### config.mk
export PLATFORM = asap7
export DESIGN_NAME = reg_file_2r1w
export DESIGN_NICKNAME = d
export VERILOG_FILES = /design/src/rtl/rf_pkg.sv /design/src/rtl/rf_clear_fsm.sv /design/src/rtl/reg_file_2r1w.sv
export SDC_FILE = /design/constraint.sdc
export NUM_CORES = 2
export LEC_CHECK = 0
export ABC_AREA = 1
export ABC_CLOCK_PERIOD_IN_PS = 370
export BUFFER_PORTS_ARGS = -buffer_cell BUFx2_ASAP7_75t_R
export CAP_MARGIN = 40
export CORE_ASPECT_RATIO = 1.5
export CORE_MARGIN = 1
export CORE_UTILIZATION = 58
export CORNER = TC
export DETAILED_ROUTE_END_ITERATION = 8
export GPL_ROUTABILITY_DRIVEN = 0
export HOLD_SLACK_MARGIN = 5.0
export PLACE_DENSITY = 0.8
export SYNTH_ARGS = -nofsm -noshare
export SYNTH_HDL_FRONTEND = slang
export SYNTH_SLANG_ARGS = --single-unit
### constraint.sdc
# times in ps, capacitances in fF
create_clock -name clk -period 370 [get_ports clk]
set_clock_uncertainty 5 [all_clocks]
set_input_delay 92.5 -clock clk [delete_from_list [all_inputs] [get_ports clk]]
set_output_delay 92.5 -clock clk [all_outputs]
set_load 0.5 [all_outputs]
### src/rtl/rf_pkg.sv
// Shared types and default sizes for the two-read/one-write register file.
package rf_pkg;

    localparam int RF_WIDTH  = 32;
    localparam int RF_ADDR_W = 5;

    typedef enum logic {
        RF_IDLE  = 1'b0,
        RF_SWEEP = 1'b1
    } rf_state_e;

endpackage

### src/rtl/rf_clear_fsm.sv
// Clear-sweep controller: on a clear request, steps through every register
// index, one per cycle, and tells the array to zero that entry.
module rf_clear_fsm
    import rf_pkg::*;
#(
    parameter int ADDR_W = RF_ADDR_W
) (
    input  logic              clk,
    input  logic              rst_n,
    input  logic              clr_req,
    output logic              clr_busy,
    output logic              clr_we,
    output logic [ADDR_W-1:0] clr_addr
);

    rf_state_e         state_q, state_d;
    logic [ADDR_W-1:0] cnt_q, cnt_d;

    always_ff @(posedge clk or negedge rst_n) begin
        if (!rst_n) begin
            state_q <= RF_IDLE;
            cnt_q   <= '0;
        end else begin
            state_q <= state_d;
            cnt_q   <= cnt_d;
        end
    end

    always_comb begin
        state_d = state_q;
        cnt_d   = cnt_q;
        case (state_q)
            RF_IDLE: begin
                if (clr_req) begin
                    state_d = RF_SWEEP;
                    cnt_d   = '0;
                end
            end
            RF_SWEEP: begin
                // Counter wraps back to zero as the last index is cleared.
                cnt_d = cnt_q + 1'b1;
                if (cnt_q == {ADDR_W{1'b1}}) begin
                    state_d = RF_IDLE;
                end
            end
            default: begin
                state_d = RF_IDLE;
                cnt_d   = '0;
            end
        endcase
    end

    always_comb begin
        clr_busy = (state_q == RF_SWEEP);
        clr_we   = (state_q == RF_SWEEP);
        clr_addr = cnt_q;
    end

endmodule

### src/rtl/reg_file_2r1w.sv
// Register file with two combinational read ports, one write port and a
// sweep-clear engine. Define REGFILE_BYPASS_EN to forward write data to reads.
module reg_file_2r1w
    import rf_pkg::*;
#(
    parameter int WIDTH    = RF_WIDTH,
    parameter int ADDR_W   = RF_ADDR_W,
    parameter int ZERO_REG = 1
) (
    input  logic              clk,
    input  logic              rst_n,
    input  logic              we,
    input  logic [ADDR_W-1:0] waddr,
    input  logic [WIDTH-1:0]  wdata,
    input  logic [ADDR_W-1:0] raddr_a,
    output logic [WIDTH-1:0]  rdata_a,
    input  logic [ADDR_W-1:0] raddr_b,
    output logic [WIDTH-1:0]  rdata_b,
    input  logic              clr_req,
    output logic              clr_busy
);

    localparam int DEPTH = 2 ** ADDR_W;

    logic                         clr_we;
    logic [ADDR_W-1:0]            clr_addr;
    logic                         wr_en;
    logic [DEPTH-1:0][WIDTH-1:0]  regs_q;
    logic [DEPTH-1:0][WIDTH-1:0]  regs_d;

    rf_clear_fsm #(
        .ADDR_W (ADDR_W)
    ) u_clear_fsm (
        .clk      (clk),
        .rst_n    (rst_n),
        .clr_req  (clr_req),
        .clr_busy (clr_busy),
        .clr_we   (clr_we),
        .clr_addr (clr_addr)
    );

    // Host writes are dropped outright while a sweep owns the array.
    assign wr_en = we & ~clr_busy;

    genvar gi;
    generate
        for (gi = 0; gi < DEPTH; gi++) begin : g_reg
            if ((ZERO_REG != 0) && (gi == 0)) begin : g_zero
                assign regs_d[gi] = '0;
            end else begin : g_data
                assign regs_d[gi] = (clr_we && (clr_addr == ADDR_W'(gi))) ? '0 :
                                    (wr_en  && (waddr    == ADDR_W'(gi))) ? wdata :
                                    regs_q[gi];
            end
        end
    endgenerate

    always_ff @(posedge clk or negedge rst_n) begin
        if (!rst_n) begin
            regs_q <= '0;
        end else begin
            regs_q <= regs_d;
        end
    end

`ifdef REGFILE_BYPASS_EN
    logic fwd_a, fwd_b;

    always_comb begin
        fwd_a = wr_en && (waddr == raddr_a) && !((ZERO_REG != 0) && (raddr_a == '0));
        fwd_b = wr_en && (waddr == raddr_b) && !((ZERO_REG != 0) && (raddr_b == '0));
        rdata_a = fwd_a ? wdata : regs_q[raddr_a];
        rdata_b = fwd_b ? wdata : regs_q[raddr_b];
    end
`else
    always_comb begin
        rdata_a = regs_q[raddr_a];
        rdata_b = regs_q[raddr_b];
    end
`endif

endmodule
==> results.cfg <==
[timing]
max_freq_mhz = 2280
setup_tns_ps = -3540
finalSetupViolations = 64
hold_viol = 0
min_period_ps = 440
fin_ws_ps = -69.5
tightest_slew_ps = 445
slew_violations = 87
max-slew-margin-rel = -0.391
grt_setup_unrepaired = true
fin_crit_sh = 1.19

[route]
via_per_inst = 8.59
vias = 83500
first_iter_violations = 1794
wirelength_mm = 34.4
routedWlPerCell_um = 3.54
ant_nets = 0
first_pass_iters = 5
dr_wl_m4_mm = 6.43
drc = 0
wl_m3_mm = 17.8
m2Wirelength_mm = 8.03

[critical_path]
worstPathArrival_ps = 342
crit_fanout = 12
cp_cell_sequence = BUFx16f, BUFx12f, BUFx12f, BUFx6f, BUFx12f, AND2x2, NOR2x1, OAI21x1, AOI21x1, OAI21x1, NAND2x1, BUFx2
cpMostUsedCell = BUFx12f
critPathKind = input port to output pin
start_kind = input port
slowest_stage = BUFx12f
required_ps = 273
cpPeakStageDelay_ps = 27
critPathCaptureType = output pin

[grt]
grt-ovfl-total = 0
grt_pass1_wl_mm = 48.1
track_usage = 0.206
grt_pass1_vias = 73400
grt_max_degree = 128

[run_status]
status = complete, but fails checks
violations = slew limit, setup timing

[power_and_ir_drop]
p_sw_mw = 3.37
peakVddDrop_v = 0.00559
combinationalPowerShare = 0.357
p_seq_frac = 0.304
power_density_nw_per_um2 = 6900
clkPwrFrac = 0.339
intPower_mw = 5.09
p_sw_frac = 0.398
total_power_mw = 8.46
p_leak_nw = 1010

[clock_tree]
clock_latency_ps = 98
path_clk_slew_ps = 23
ctsRootBufferMaster = BUFx16f
clkSinkCount = 998
cts_buffer_depth = 3
cts_tree = built
h-tree-depth = 2
numCtsBuffers = 53

[floorplan]
io_pins = 116
start_util = 0.582
die_h_um = 53.7
die_w_um = 36.4
fp.coreArea_sq_um = 1770
row_count = 191
dieArea_sq_um = 1950

[synth]
yosysSeqAreaShare = 0.367
ys.flop_type = DFFASRHQNx1
yosysWarnings = 1
synth_area_sq_um = 1030
syn_area_per_cell_sq_um = 0.134
synth.area.top_cells = DFFASRHQNx1, OAI21x1, OAI22x1, NAND2x1, AOI21x1
async_flop_share = 1.00
netlist_instances = 7702
netlist_top_cells_count = OAI21x1, DFFASRHQNx1, NAND2x1, INVx1, AOI21x1
yosys.area.top_type = DFFASRHQNx1
synth_top_area_frac = 0.367
synth_cell_types = 34
synth_seq_cells = 998
yosysMostFrequentCell = OAI21x1

[placement]
dp_hpwl_mm = 22.7
dp_slack_ps = -97.4
port_buffers = 115

[cells_and_area]
fillers = 8073
layout-drive-gt1-share = 0.226
nets = 9253
insertedDiodeCount = 0
areaGrowthSynthToFinish_pct = 18.7

[hold_path]
min_path_type = input port to register

[job]
cap_violations = 0
[what timing repair did]
item / 4_1_cts / 5_1_grt
setup buffers: 268 / 15
cloned: 72 / 24
endpoints found under the hold margin: 9 / 0
resized for setup: 578 / 223
setup endpoints to repair: 64 / 64
pin swaps: 214 / 252
hold buffers: 2 / 0
[final cells by class]
class | instances | area, sq um | share of cell area
repair inverters | 7 | 1.34 | 0.00109
clock inverters | 23 | 3.38 | 0.00276
repair buffers | 1149 | 154 | 0.126
tie cells | 998 | 43.7 | 0.0356
multi-input cells | 5132 | 564 | 0.460
clock buffers | 76 | 26.6 | 0.0217
flip-flops and latches | 998 | 378 | 0.309
inverters | 863 | 40.1 | 0.0327
well taps | 478 | 13.9 | 0.0114
[layer usage]
metal | track usage | part of all wire | vias to the layer above
M3 | 0.444 | 0.52 | 9116
M5 | 0.0762 | 0.060 | 66
M6 | 0.000735 | 0.0025 | 10
M7 | 0.00112 | 0.00087 | -
M2 | 0.413 | 0.23 | 45600
M1 | - | - | 27400
M4 | 0.0736 | 0.19 | 1268
[worst paths after layout]
path | cells after the start | from | slack [ps] | endpoint
min in group asynchronous | 3 | rst_n | 36 | regs_q[752]$_DFFE_PN0P_
worst max-delay path | 12 | raddr_a[0] | -70 | rdata_a[23]
worst min register to register | 1 | regs_q[968]$_DFFE_PN0P_ | 50 | regs_q[968]$_DFFE_PN0P_
max in group asynchronous | 3 | rst_n | 169 | regs_q[804]$_DFFE_PN0P_
worst min-delay path | 2 | wdata[16] | 23 | regs_q[912]$_DFFE_PN0P_
worst max register to register | 6 | u_clear_fsm.clr_busy$_DFF_PN0_ | 31 | regs_q[488]$_DFFE_PN0P_
[power by group through the flow]
| stage | combinational [mW] | sequential [mW] | clock (mW) |
|---|---|---|---|
| CTS | 2.90 | 2.56 | 2.84 |
| global placement | 2.58 | 2.62 | 0 |
| floorplan | 2.05 | 2.59 | 0 |
| finish | 3.02 | 2.57 | 2.87 |
| detailed placement | 2.61 | 2.63 | 0 |
| global route | 3.08 | 2.58 | 2.93 |
[sequential cells by signal, summed over array words and instances (netlist names)]
name,count
u_clear_fsm.clr_addr,5
u_clear_fsm.clr_busy,1
regs_q,992
[critical path, delay by kind of cell]
family / cells / cell delay [ps]
compound gates: 3 / 43
buf+inv: 6 / 129
simple gates: 3 / 51
[cells in the final DEF, fill, tap and decap left out, drive strengths merged, types with 3 or more instances in the layout]
cell type	count
AND3	11
AO22	288
NAND2	1016
BUF	1225
CKINVDC	7
AND4	3
OA21	19
NOR2	636
OAI21	1152
AOI21	721
TIEHI	998
AO21	84
OR3	25
OAI22	608
INV	886
AND2	565
DFFASRHQN	998
[through the flow]
stage | std cells | utilization | cell area [sq um] | hold WS (ps)
floorplan | 8699 | - | 1080 | 49.1
global placement | 9258 | 0.631 | 1120 | 50.5
detailed placement | 9258 | 0.631 | 1120 | 50.7
CTS | 9693 | 0.682 | 1210 | 11.5
global route | 9724 | 0.691 | 1230 | 19.2
finish | 9724 | 0.691 | 1230 | 23.5
[cells by family after synthesis]
group | after synthesis | share of synthesized area
compound gates | 2876 | 0.344
buf+inv | 1571 | 0.0960
flops | 998 | 0.367
other cells | 1 | 0.0000424
simple gates | 2256 | 0.193
Note: power is estimated with default switching activity, not from simulation.
